--- src/rtl/belt_encoder_monitor_if.sv ---
// belt_encoder_monitor_if: encoder pins, belt command and measurement outputs of the belt encoder monitor
interface belt_encoder_monitor_if #(parameter int CNT_W = 16);
  logic enc_a, enc_b, belt_running, clr_pos;
  logic [CNT_W-1:0] position, speed;
  logic speed_valid, direction, stall, quad_err;
  modport master (output enc_a, enc_b, belt_running, clr_pos,
                  input position, speed, speed_valid, direction, stall, quad_err);
  modport slave (input enc_a, enc_b, belt_running, clr_pos,
                 output position, speed, speed_valid, direction, stall, quad_err);
endinterface

--- src/rtl/belt_encoder_monitor.sv ---
// belt_encoder_monitor: quadrature position/speed tracker with belt stall detection
// ENC_GLITCH_FILTER_EN adds a 4-sample stability filter on each synchronised channel
module belt_encoder_monitor #(
  parameter int CNT_W = 16,
  parameter int GATE_CYCLES = 5000000,
  parameter int MIN_SPEED = 20,
  parameter int STALL_WINDOWS = 3
) (
  input logic clk,
  input logic rst,
  belt_encoder_monitor_if.slave bus
);
  localparam int GW = $clog2(GATE_CYCLES + 1);
  localparam int SW = $clog2(STALL_WINDOWS + 1);
  localparam logic [GW-1:0] GATE_LAST = GW'(GATE_CYCLES - 1);
  localparam logic [SW-1:0] SLOW_LAST = SW'(STALL_WINDOWS);
  localparam logic [CNT_W-1:0] MIN_SPD = CNT_W'(MIN_SPEED);
  typedef enum logic [1:0] {IDLE, SPINUP, MONITOR, STALLED} state_t;
  logic [1:0] s1_q, s2_q, prev_q, ab;
  logic [CNT_W-1:0] position_q, position_d, speed_q, speed_d, win_q, win_d, win_nx;
  logic [GW-1:0] gate_q, gate_d;
  logic direction_q, direction_d, quad_err_q, quad_err_d, speed_valid_q, speed_valid_d;
  logic fwd, rev, term;
  logic [SW-1:0] slow_q, slow_nx;
  logic stall_q;
  state_t state_q;
`ifdef ENC_GLITCH_FILTER_EN
  logic [1:0] flt_q;
  logic [1:0][1:0] fc_q, fc_d;
  // the 4th consecutive differing sample is passed straight to the decoder
  always_comb begin
    ab = flt_q;
    fc_d = fc_q;
    for (int i = 0; i < 2; i++) begin
      fc_d[i] = (s2_q[i] == flt_q[i] || fc_q[i] == 2'd3) ? 2'd0 : fc_q[i] + 2'd1;
      ab[i] = (s2_q[i] != flt_q[i] && fc_q[i] == 2'd3) ? s2_q[i] : flt_q[i];
    end
  end
  always_ff @(posedge clk or posedge rst)
    if (rst) begin
      flt_q <= '0;
      fc_q <= '0;
    end else begin
      flt_q <= ab;
      fc_q <= fc_d;
    end
`else
  assign ab = s2_q;
`endif
  // Gray order 00->01->11->10: the forward successor of x is {x[0], ~x[1]}
  always_comb begin
    fwd = ab == {prev_q[0], ~prev_q[1]};
    rev = prev_q == {ab[0], ~ab[1]};
    term = gate_q == GATE_LAST;
    gate_d = term ? '0 : gate_q + GW'(1);
    win_nx = (fwd || rev) && win_q != '1 ? win_q + CNT_W'(1) : win_q;
    win_d = term ? '0 : win_nx;
    speed_d = term ? win_nx : speed_q;
    speed_valid_d = term;
    position_d = bus.clr_pos ? '0 : fwd ? position_q + CNT_W'(1) : rev ? position_q - CNT_W'(1) : position_q;
    direction_d = fwd ? 1'b1 : rev ? 1'b0 : direction_q;
    quad_err_d = !bus.clr_pos && (quad_err_q || (ab ^ prev_q) == 2'b11);
    slow_nx = speed_q < MIN_SPD ? slow_q + SW'(1) : '0;
  end
  always_ff @(posedge clk or posedge rst)
    if (rst) begin
      s1_q <= '0;
      s2_q <= '0;
      prev_q <= '0;
      gate_q <= '0;
      win_q <= '0;
      speed_q <= '0;
      speed_valid_q <= 1'b0;
      position_q <= '0;
      direction_q <= 1'b1;
      quad_err_q <= 1'b0;
    end else begin
      s1_q <= {bus.enc_a, bus.enc_b};
      s2_q <= s1_q;
      prev_q <= ab;
      gate_q <= gate_d;
      win_q <= win_d;
      speed_q <= speed_d;
      speed_valid_q <= speed_valid_d;
      position_q <= position_d;
      direction_q <= direction_d;
      quad_err_q <= quad_err_d;
    end
  // belt off overrides any window evaluation
  always_ff @(posedge clk or posedge rst)
    if (rst) begin
      state_q <= IDLE;
      slow_q <= '0;
      stall_q <= 1'b0;
    end else if (!bus.belt_running) begin
      state_q <= IDLE;
      slow_q <= '0;
      stall_q <= 1'b0;
    end else
      case (state_q)
        IDLE: state_q <= SPINUP;
        SPINUP: if (speed_valid_q) state_q <= MONITOR;
        MONITOR: if (speed_valid_q) begin
          slow_q <= slow_nx;
          if (slow_nx == SLOW_LAST) begin
            state_q <= STALLED;
            stall_q <= 1'b1;
          end
        end
        default: stall_q <= 1'b1;
      endcase
  assign bus.position = position_q;
  assign bus.speed = speed_q;
  assign bus.speed_valid = speed_valid_q;
  assign bus.direction = direction_q;
  assign bus.stall = stall_q;
  assign bus.quad_err = quad_err_q;
endmodule

--- src/flat_wrapper.sv ---
// flat-port wrapper written by rule: the top's interface ports become plain ports
module belt_encoder_monitor_flat 
#(
  parameter int CNT_W = 16,
  parameter int GATE_CYCLES = 5000000,
  parameter int MIN_SPEED = 20,
  parameter int STALL_WINDOWS = 3
)
  (clk, rst, bus_enc_a, bus_enc_b, bus_belt_running, bus_clr_pos, bus_position, bus_speed, bus_speed_valid, bus_direction, bus_stall, bus_quad_err);
  belt_encoder_monitor_if #(.CNT_W(CNT_W)) bus_i ();
  input logic clk;
  input logic rst;
  input wire logic [$bits(bus_i.enc_a)-1:0] bus_enc_a;
  input wire logic [$bits(bus_i.enc_b)-1:0] bus_enc_b;
  input wire logic [$bits(bus_i.belt_running)-1:0] bus_belt_running;
  input wire logic [$bits(bus_i.clr_pos)-1:0] bus_clr_pos;
  output wire logic [$bits(bus_i.position)-1:0] bus_position;
  output wire logic [$bits(bus_i.speed)-1:0] bus_speed;
  output wire logic [$bits(bus_i.speed_valid)-1:0] bus_speed_valid;
  output wire logic [$bits(bus_i.direction)-1:0] bus_direction;
  output wire logic [$bits(bus_i.stall)-1:0] bus_stall;
  output wire logic [$bits(bus_i.quad_err)-1:0] bus_quad_err;
  assign bus_i.enc_a = bus_enc_a;
  assign bus_i.enc_b = bus_enc_b;
  assign bus_i.belt_running = bus_belt_running;
  assign bus_i.clr_pos = bus_clr_pos;
  assign bus_position = bus_i.position;
  assign bus_speed = bus_i.speed;
  assign bus_speed_valid = bus_i.speed_valid;
  assign bus_direction = bus_i.direction;
  assign bus_stall = bus_i.stall;
  assign bus_quad_err = bus_i.quad_err;
  belt_encoder_monitor #(.CNT_W(CNT_W), .GATE_CYCLES(GATE_CYCLES), .MIN_SPEED(MIN_SPEED), .STALL_WINDOWS(STALL_WINDOWS)) u_core (.clk(clk), .rst(rst), .bus(bus_i));
endmodule
--- config.mk ---
export PLATFORM = ihp-sg13g2
export DESIGN_NAME = belt_encoder_monitor_flat
export DESIGN_NICKNAME = d
export VERILOG_FILES = /design/src/rtl/belt_encoder_monitor_if.sv /design/src/rtl/belt_encoder_monitor.sv /design/src/flat_wrapper.sv
export SDC_FILE = /design/constraint.sdc
export NUM_CORES = 1
export LEC_CHECK = 0
export BUFFER_PORTS_ARGS = -buffer_cell sg13g2_buf_2
export CORE_UTILIZATION = 45
export CTS_CLUSTER_SIZE = 6
export DETAILED_ROUTE_END_ITERATION = 10
export PLACE_DENSITY = 0.65
export SLEW_MARGIN = 20
export SYNTH_ARGS = -nofsm -noshare
export SYNTH_HDL_FRONTEND = slang
export SYNTH_SLANG_ARGS = --single-unit
--- constraint.sdc ---
create_clock -name clk -period 2.07 [get_ports clk]
set_input_delay 0.207 -clock clk [delete_from_list [all_inputs] [get_ports clk]]
set_output_delay 0.207 -clock clk [all_outputs]
set_load 0.02 [all_outputs]
==> metrics.cfg, run 1 <==
[synth]
syn_area_per_cell_um2=18.1
seq_area_frac_synth_pct=56.4
syn-num-nets=414
synth_cell_type_count=30
ys_warn_count=1
syn_area_um2=7380
synth_area_leaders=dfrbpq_1 56%, xnor2_1 6.9%, nor2_1 5.3%
yosysTopAreaCell=dfrbpq_1
syn_inst=408
ys.flop_type=dfrbpq_1
synth-seq-cells=85
synth_top_area_share_pct=56.4

[routing]
metal3_length_um=5190
dr.pass1.iters=4
drc_errors=0
vias=3086
wl_um=11800
metal4WireLength_um=262
ant_nets=0
highest_layer=Metal4
drtIter0Drc=137
wl_metal2_um=6380
wire_per_inst_um=23.9
routed_via_density=6.22

[placement]
portBuffers=41
routabilityCongestion=0.462
hpwl_um=8920

[finish]
final_nets=493
final_common_cell=dfrbpq_1
final_cell_mix=85 x dfrbpq_1, 54 x nor2_1, 41 x buf_2
seq_area_um2=4160
fillers=900
n_antenna_cell=0
drive_gt1_share_pct=12.3
area_growth_pct=12.8
multi_input_area_um2=2990

[clock_network]
cts-root-buf=buf_4
cts_tree=built
clock-sinks=85
cts_buffers=17
cts.repair.resized=0
clk_latency_ns=0.34
clk_path_buf_depth=2
cts.clk_slew.worst_paths_ns=0.03
h-tree-depth=4

[setup_path]
cp-end-kind=register
path_max_fanout=8
r2r-start=u_core.gate_q[0]
cp.required_ns=2.28
reg2reg_setup_slack_ns=0.43
worstRegToRegCells=7
r2r-end=u_core.bus.speed[2]
worstSetupPathType=register to register
cp.arrival_ns=1.85
start_kind=register

[sta]
setup_violations=0
final_hold_viol_count=0
tns_ns=0
clock.fmax_mhz=609
rsz0062_at_grt=no
drv_fanout=1
relSlewSlack_pct=81.9
hold_slack_ns=0.0466
period_minus_slack_ns=1.64
worst_pin_slew_ns=0.454
report.final.slew_viol_count=0
finalClockSkew_ns=0.00468
period_share_pct=79.3

[power_and_ir_drop]
totalPowerFinal_mw=4.00
p_sw_share_pct=19.9
p_int_mw=3.20
cellPowerDensity_nw_per_um2=481
combPwrFrac_pct=11.8
p_leak_nw=514
power.share.clock_pct=25.6
seqPwrFrac_pct=62.6
vdd.ir_drop.worst_mv=7.42
p_sw_mw=0.798

[floorplanning]
well_tap_count=0
die_x_um=163
initial_core_util_pct=46.3
fp.dieH_um=163
ios=42
die_area_um2=26600
num_rows=33
core_um2=15900

[worst_hold_path]
min_from=bus_belt_running
hold_depth=2
whs_endpoint=u_core.slow_q[0]
hp-class=primary input to register

[global_route]
grt_start_max_net_pins=17
grt_use_total_pct=6.39
grt_overflow=0
antenna_found_initial=0
first_global_vias=3198
grt_first_pass_wirelength_um=19600

[outcome]
outcome=complete, but fails checks
violations=fanout limit

[run]
drv_cap=0

per-stage QoR:
stage | setup WS (ns) | area, um^2 | instances | utilization (%)
floorplan | 0.184 | 7380 | 408 | -
global placement | 0.534 | 7840 | 466 | 49.2
detailed placement | 0.463 | 7840 | 466 | 49.2
CTS | 0.449 | 8320 | 496 | 52.3
global route | 0.262 | 8320 | 496 | 52.3
finish | 0.428 | 8320 | 496 | 52.3
state kept, by name, indices dropped and copies added, names as in the netlist, 2 cells and up:
register,count
u_core.gate_q,23
u_core.bus.position,16
u_core.bus.speed,16
u_core.win_q,16
u_core.ab,2
u_core.prev_q,2
u_core.s1_q,2
u_core.slow_q,2
u_core.state_q,2
how the worst max path moves through the flow:
stage | from | end | slack [ns] | cells after the start
2_1_floorplan | rst | u_core.ab[0] | 0.18 | 1
6_report | u_core.gate_q[0] | u_core.bus.speed[2] | 0.43 | 7
5_1_grt | u_core.gate_q[0] | u_core.win_q[4] | 0.26 | 7
3_5_place_dp | u_core.gate_q[0] | u_core.bus.speed[2] | 0.46 | 7
3_3_place_gp | u_core.gate_q[0] | u_core.bus.speed[4] | 0.53 | 7
4_1_cts | u_core.gate_q[0] | u_core.bus.speed[2] | 0.45 | 7
layout make-up:
class | instances | share of cell area (%)
sequential | 85 | 50.0
multi-input combinational | 291 | 35.9
timing repair buffer | 70 | 7.21
clock buffer | 17 | 4.71
inverter | 22 | 1.46
clock inverter | 11 | 0.719
power by group through the flow:
stage               clock [mW]  combinational [mW]  sequential (mW)
finish                    1.03               0.470             2.51
floorplan                    0               0.308             2.54
global placement             0               0.461             2.53
detailed placement           0               0.468             2.53
CTS                       1.05               0.472             2.50
global route              1.11               0.522             2.52
routing by layer:
layer / track usage, % / vias up
Metal4: 0.224 / 0
Metal5: 0 / -
Metal1: - / 1639
Metal3: 10.2 / 49
Metal2: 15.7 / 1398
Yosys cell counts (all sizes together) (6+ instances only):
cell / instances
inv: 22
mux2: 8
buf: 10
nor3: 16
nor2b: 8
nor2: 54
a22oi: 6
nor4: 20
o21ai: 17
a21oi: 14
xor2: 15
nand4: 20
nand3: 16
nand2: 33
and2: 11
dfrbpq: 85
xnor2: 35
kinds of logic after synthesis:
group / count (synthesis) / synth area share, %
simple gates: 193 / 23.5
flops: 85 / 56.4
xor+xnor: 50 / 9.83
mux: 8 / 1.97
compound gates: 40 / 5.21
buf+inv: 32 / 3.12
worst max-delay path, stage by stage (launching register included):
cell and delay, ns:
dfrbpq_1 0.23, nand4_1 0.13, buf_1 0.16, nor4_1 0.18, nand4_1 0.33, buf_1 0.21
buf_1 0.16, o21ai_1 0.11
repair_timing:
action,CTS,global route
hold buffers,2,0
endpoints found under the hold margin,2,0
endpoints found under the setup margin,0,0
setup buffers,0,0
Note: power is estimated with default switching activity, not from simulation.
==> inputs of run 2 (changes only) <==
==> constraint.sdc (replaced) <==
create_clock -name clk -period 1.6 [get_ports clk]
set_input_delay 0.16 -clock clk [delete_from_list [all_inputs] [get_ports clk]]
set_output_delay 0.16 -clock clk [all_outputs]
set_load 0.02 [all_outputs]
==> run 2 against run 1 <==
- the run still ends with fanout limit unresolved
- cell count up 2.6%
- global-route usage is essentially flat
- via count increased by 0.39%
- register-to-register slack got worse by 0.26 ns
- non-clock buffer count increased by 13
- combinational power up 30%
- critical path depth did not move
- sequential share of layout area decreased by 0.70 points
- first-iteration DRC count up 26%
- power up 29%
- critical endpoint is now u_core.bus.speed[10]
==> metrics.cfg, run 2 (synthesis gave the netlist of run 1 again) <==
[routing]
drc_errors=0  ; unchanged
wl_metal2_um=6600  ; was 6380 um
drtIter0Drc=172  ; was 137
dr.pass1.iters=6  ; was 4
ant_nets=0  ; unchanged
wire_per_inst_um=23.1  ; was 23.9 um
metal4WireLength_um=193  ; was 262 um
routed_via_density=6.09  ; was 6.22
vias=3098  ; was 3086
highest_layer=Metal4  ; unchanged
wl_um=11700  ; was 11800 um
metal3_length_um=4960  ; was 5190 um

[floorplanning]
fp.dieH_um=163  ; unchanged
ios=42  ; unchanged
die_x_um=163  ; unchanged
core_um2=15900  ; unchanged
die_area_um2=26600  ; unchanged
num_rows=33  ; unchanged
initial_core_util_pct=46.3  ; unchanged
well_tap_count=0  ; unchanged

[worst_hold_path]
hp-class=primary input to asynchronous set/reset pin  ; was primary input to register

[clock_network]
clk_path_buf_depth=2  ; unchanged
cts.clk_slew.worst_paths_ns=0.04  ; was 0.03 ns
cts_buffers=17  ; unchanged
cts_tree=built  ; unchanged
h-tree-depth=4  ; unchanged
cts.repair.resized=0  ; unchanged
clock-sinks=85  ; unchanged
clk_latency_ns=0.34  ; about the same
cts-root-buf=buf_4  ; unchanged

[finish]
drive_gt1_share_pct=12.6  ; was 12.3%
final_nets=506  ; was 493
largest_reg_flops=23  ; unchanged
n_antenna_cell=0  ; unchanged
fillers=883  ; was 900
final_cell_mix=85 x dfrbpq_1, 54 x nor2_1, 43 x buf_2  ; was 85 x dfrbpq_1, 54 x nor2_1, 41 x buf_2
area_growth_pct=14.4  ; was 12.8%
final_common_cell=dfrbpq_1  ; unchanged
top_register=u_core.gate_q  ; unchanged

[power_and_ir_drop]
p_int_mw=4.15  ; was 3.20 mW
combPwrFrac_pct=11.8  ; about the same
p_sw_mw=1.03  ; was 0.798 mW
seqPwrFrac_pct=62.5  ; was 62.6%
power.share.clock_pct=25.7  ; was 25.6%
cellPowerDensity_nw_per_um2=614  ; was 481 nW/um^2
p_leak_nw=509  ; was 514 nW
vdd.ir_drop.worst_mv=4.25  ; was 7.42 mV
p_sw_share_pct=19.8  ; was 19.9%

[run]
drv_cap=0  ; unchanged

[placement]
portBuffers=41  ; unchanged
routabilityCongestion=0.452  ; was 0.462
dp_slack_ns=0.172  ; was 0.463 ns
hpwl_um=8930  ; was 8920 um

[setup_path]
cp.arrival_ns=1.63  ; was 1.85 ns
start_kind=register  ; unchanged
cp-startpoint=u_core.ab[1]  ; was u_core.gate_q[0]
worstSetupPathType=register to register  ; unchanged
cp-end-kind=register  ; unchanged
cp.required_ns=1.80  ; was 2.28 ns
path_max_fanout=7  ; was 8
r2r-start=u_core.ab[1]  ; was u_core.gate_q[0]

[global_route]
grt_use_total_pct=6.42  ; was 6.39%
first_global_vias=3186  ; was 3198
grt_first_pass_wirelength_um=19700  ; was 19600 um
grt_overflow=0  ; unchanged
grt_start_max_net_pins=17  ; unchanged
antenna_found_initial=0  ; unchanged

[sta]
fin_ws_ns=0.169  ; was 0.428 ns
period_share_pct=89.5  ; was 79.3%
relSlewSlack_pct=88.0  ; was 81.9%
rsz0062_at_grt=no  ; unchanged
tns_ns=0  ; unchanged
drv_fanout=1  ; unchanged
finalClockSkew_ns=0.00590  ; was 0.00468 ns
worst_pin_slew_ns=0.302  ; was 0.454 ns
final_hold_viol_count=0  ; unchanged
clock.fmax_mhz=699  ; was 609 MHz
report.final.slew_viol_count=0  ; unchanged
setup_violations=0  ; unchanged
period_minus_slack_ns=1.43  ; was 1.64 ns

[outcome]
outcome=complete, but fails checks  ; unchanged
violations=fanout limit  ; unchanged

==> run 2: cell count changes in the layout (fill, tap and decap cells not counted), sizes merged <==
cell         change
buf             +11
dlygate4sd3      +2
==> run 2: worst paths after layout <==
| path | to | slack (ns) | cells past startpoint |
|---|---|---|---|
| max in group asynchronous | u_core.bus.speed[15] | 1.01 | 4 |
| worst max-delay path | u_core.bus.speed[10] | 0.17 | 7 |
| worst max register to register | u_core.bus.speed[10] | 0.17 | 7 |
| min in group clk | u_core.ab[1] | 0.19 | 0 |
| worst min register to register | u_core.ab[1] | 0.19 | 0 |
| worst min-delay path | u_core.gate_q[8] | 0.07 | 2 |
==> run 2: repair_timing <==
action	4_1_cts	5_1_grt
hold endpoints to repair	9	0
setup endpoints to repair	0	1
hold buffers	4	0
setup buffers	0	2
==> run 2: area by class of cell <==
cell class	instances	area, um^2	share of cell area [%]
multi-input cells	291	2990	35.4
inverters	22	123	1.46
repair buffers	83	717	8.49
clock buffers	17	392	4.64
flip-flops and latches	85	4160	49.3
clock inverters	11	59.9	0.709
==> run 2: through the flow <==
stage	power, mW	cells	hold slack (ns)	instance area [um^2]	util, %
5_1_grt	5.39	509	0.0572	8440	53.0
6_report	5.18	509	0.0719	8440	53.0
3_3_place_gp	3.86	475	0.184	7910	49.7
3_5_place_dp	3.88	475	0.185	7910	49.7
2_1_floorplan	3.68	408	0.184	7380	-
4_1_cts	5.22	507	0.0669	8430	52.9
==> run 2: worst max-delay path: stages (launching register included) <==
cell	delay (ns)
dfrbpq_1	0.23
xnor2_1	0.21
xnor2_1	0.18
buf_1	0.16
buf_1	0.11
nor4_1	0.19
xnor2_1	0.13
o21ai_1	0.10
==> run 2: metal layers <==
metal / vias to the layer above / global-route usage (%)
Metal1: 1665 / -
Metal2: 1395 / 16.7
Metal3: 38 / 9.67
Metal4: 0 / 0.121
Metal5: - / 0
==> run 2: power groups by stage <==
stage,combinational [mW],sequential (mW),clock (mW)
floorplan,0.398,3.28,0
global placement,0.598,3.26,0
detailed placement,0.607,3.27,0
CTS,0.615,3.24,1.36
global route,0.681,3.26,1.45
finish,0.612,3.24,1.33
==> inputs of run 3 (changes only) <==
==> constraint.sdc (replaced) <==
create_clock -name clk -period 1.8 [get_ports clk]
set_input_delay 0.18 -clock clk [delete_from_list [all_inputs] [get_ports clk]]
set_output_delay 0.18 -clock clk [all_outputs]
set_load 0.02 [all_outputs]
==> run 3 against run 2 <==
- the flow still finishes with violations (fanout limit)
- global-route usage increased by 0.11 points
- cell area decreased by 0.82%
- first-iteration DRC count shrank 14%
- die area is the same
- routed wire length rose by 1.3%
- sequential cell count unchanged
- register-to-register slack better by 0.07 ns
- power shrank 11%
- via count down 1.1%
- utilization fell by 0.43 points
==> metrics.cfg, run 3 (synthesis gave the netlist of run 1 again) <==
[outcome]
outcome=complete, but fails checks  ; unchanged
violations=fanout limit  ; unchanged

[setup_path]
worstSetupPathType=register to register  ; unchanged
cp_top_family=XOR/XNOR gates  ; unchanged
worst-path-buf-inv=1  ; was 2
max_stage_delay_ns=0.28  ; was 0.23 ns
cp.required_ns=2.02  ; was 1.80 ns
crit_slowest_cell=xnor2_1  ; was dfrbpq_1
start_kind=register  ; unchanged
cp.arrival_ns=1.78  ; was 1.63 ns
path_common_cell=xnor2_1  ; unchanged
path_max_fanout=8  ; was 7
cp-end-kind=register  ; unchanged
worstPathCellList=xnor2_1, xnor2_1, buf_1, nor4_1, xnor2_1, o21ai_1  ; was xnor2_1, xnor2_1, buf_1, buf_1, nor4_1, xnor2_1, o21ai_1

[power_and_ir_drop]
p_sw_mw=0.917  ; was 1.03 mW
p_leak_nw=509  ; about the same
power.share.clock_pct=25.7  ; about the same
totalPowerFinal_mw=4.60  ; was 5.18 mW
p_sw_share_pct=19.9  ; was 19.8%
cellPowerDensity_nw_per_um2=550  ; was 614 nW/um^2
p_int_mw=3.69  ; was 4.15 mW
combPwrFrac_pct=11.8  ; about the same
vdd.ir_drop.worst_mv=4.80  ; was 4.25 mV
seqPwrFrac_pct=62.5  ; about the same

[sta]
tns_ns=0  ; unchanged
clock.fmax_mhz=641  ; was 699 MHz
period_share_pct=86.7  ; was 89.5%
finalClockSkew_ns=0.00556  ; was 0.00590 ns
report.final.slew_viol_count=0  ; unchanged
period_minus_slack_ns=1.56  ; was 1.43 ns
final_hold_viol_count=0  ; unchanged
worst_pin_slew_ns=0.391  ; was 0.302 ns
rsz0062_at_grt=no  ; unchanged
setup_violations=0  ; unchanged
relSlewSlack_pct=84.4  ; was 88.0%
drv_fanout=1  ; unchanged
hold_slack_ns=0.110  ; was 0.0719 ns

[clock_network]
clk_path_buf_depth=2  ; unchanged
cts.clk_slew.worst_paths_ns=0.04  ; about the same
cts_buffers=17  ; unchanged
cts.repair.resized=0  ; unchanged
clock-sinks=85  ; unchanged
clk_latency_ns=0.34  ; about the same
h-tree-depth=4  ; unchanged
cts_tree=built  ; unchanged
cts-root-buf=buf_4  ; unchanged

[routing]
ant_nets=0  ; unchanged
dr.pass1.iters=4  ; was 6
wl_um=11900  ; was 11700 um
wire_per_inst_um=23.8  ; was 23.1 um
drc_errors=0  ; unchanged
drtIter0Drc=148  ; was 172
vias=3064  ; was 3098
routed_via_density=6.13  ; was 6.09

[global_route]
grt_start_max_net_pins=17  ; unchanged
grt_use_total_pct=6.52  ; was 6.42%
grt_overflow=0  ; unchanged
antenna_found_initial=0  ; unchanged
grt_first_pass_wirelength_um=20000  ; was 19700 um
first_global_vias=3277  ; was 3186

[finish]
top_register=u_core.gate_q  ; unchanged
largest_reg_flops=23  ; unchanged
drive_gt1_share_pct=12.4  ; was 12.6%
n_antenna_cell=0  ; unchanged
final_common_cell=dfrbpq_1  ; unchanged
instances_no_fill=500  ; was 509
final_nets=497  ; was 506
final_cell_mix=85 x dfrbpq_1, 54 x nor2_1, 41 x buf_2  ; was 85 x dfrbpq_1, 54 x nor2_1, 43 x buf_2
area_growth_pct=13.4  ; was 14.4%
final_core_util_pct=52.6  ; was 53.0%

[floorplanning]
fp.dieH_um=163  ; unchanged
initial_core_util_pct=46.3  ; unchanged
num_rows=33  ; unchanged
die_x_um=163  ; unchanged
well_tap_count=0  ; unchanged
die_area_um2=26600  ; unchanged
ios=42  ; unchanged
core_um2=15900  ; unchanged

[placement]
dp.cells=468  ; was 475
portBuffers=41  ; unchanged
hpwl_um=8940  ; was 8930 um
routabilityCongestion=0.455  ; was 0.452

[worst_hold_path]
hp-class=primary input to asynchronous set/reset pin  ; unchanged

[run]
drv_cap=0  ; unchanged

## run 3: changes by cell type in the layout (fill, tap and decap cells not counted)
cell | before | now
buf_1 | 36 | 29
buf_2 | 43 | 41
## run 3: timing repair
action                                 4_1_cts  5_1_grt
endpoints found under the hold margin        3        2
setup buffers                                0        0
hold buffers                                 3        1
## run 3: layout make-up
type	instances	area [um^2]
Sequential cell	85	4160
Clock buffer	17	392
Fill cell	917	7550
Timing Repair Buffer	74	648
Inverter	22	123
Multi-Input combinational cell	291	2990
Clock inverter	11	59.9
## run 3: path summary, 6_finish.rpt
check | endpoint | startpoint | slack, ns | cells after the start
min in group clk | u_core.ab[1] | u_core.s1_q[1] | 0.19 | 0
worst max register to register | u_core.bus.speed[9] | u_core.ab[1] | 0.24 | 6
worst min-delay path | u_core.bus.speed[15] | rst | 0.11 | 2
worst max-delay path | u_core.bus.speed[9] | u_core.ab[1] | 0.24 | 6
max in group asynchronous | u_core.bus.position[14] | rst | 1.15 | 4
worst min register to register | u_core.ab[1] | u_core.s1_q[1] | 0.19 | 0
## run 3: power groups by stage
stage	clock, mW	combinational [mW]	sequential, mW
after floorplan	0	0.354	2.92
after global placement	0	0.532	2.90
after detailed placement	0	0.542	2.91
after CTS	1.21	0.549	2.88
after global routing	1.29	0.601	2.90
final	1.18	0.541	2.88
## run 3: worst reg2reg max path: stages, from the launching register on
cell and delay [ns]:
dfrbpq_1 0.24, xnor2_1 0.25, xnor2_1 0.28, buf_1 0.21, nor4_1 0.21, xnor2_1 0.18, o21ai_1 0.08
## run 3: through the flow
| stage | instance area, um^2 | worst slack, ns |
|---|---|---|
| after floorplan | 7380 | 0.531 |
| after global placement | 7860 | 0.279 |
| after detailed placement | 7860 | 0.227 |
| after CTS | 8360 | 0.183 |
| after global routing | 8370 | 0.0512 |
| final | 8370 | 0.239 |
## run 3: per-layer routing
metal	wire length, um	up-vias	GRT usage (%)
Metal1	-	1650	-
Metal2	6580	1377	17.1
Metal3	5180	37	9.71
Metal4	144	0	0.103
Metal5	0	-	0
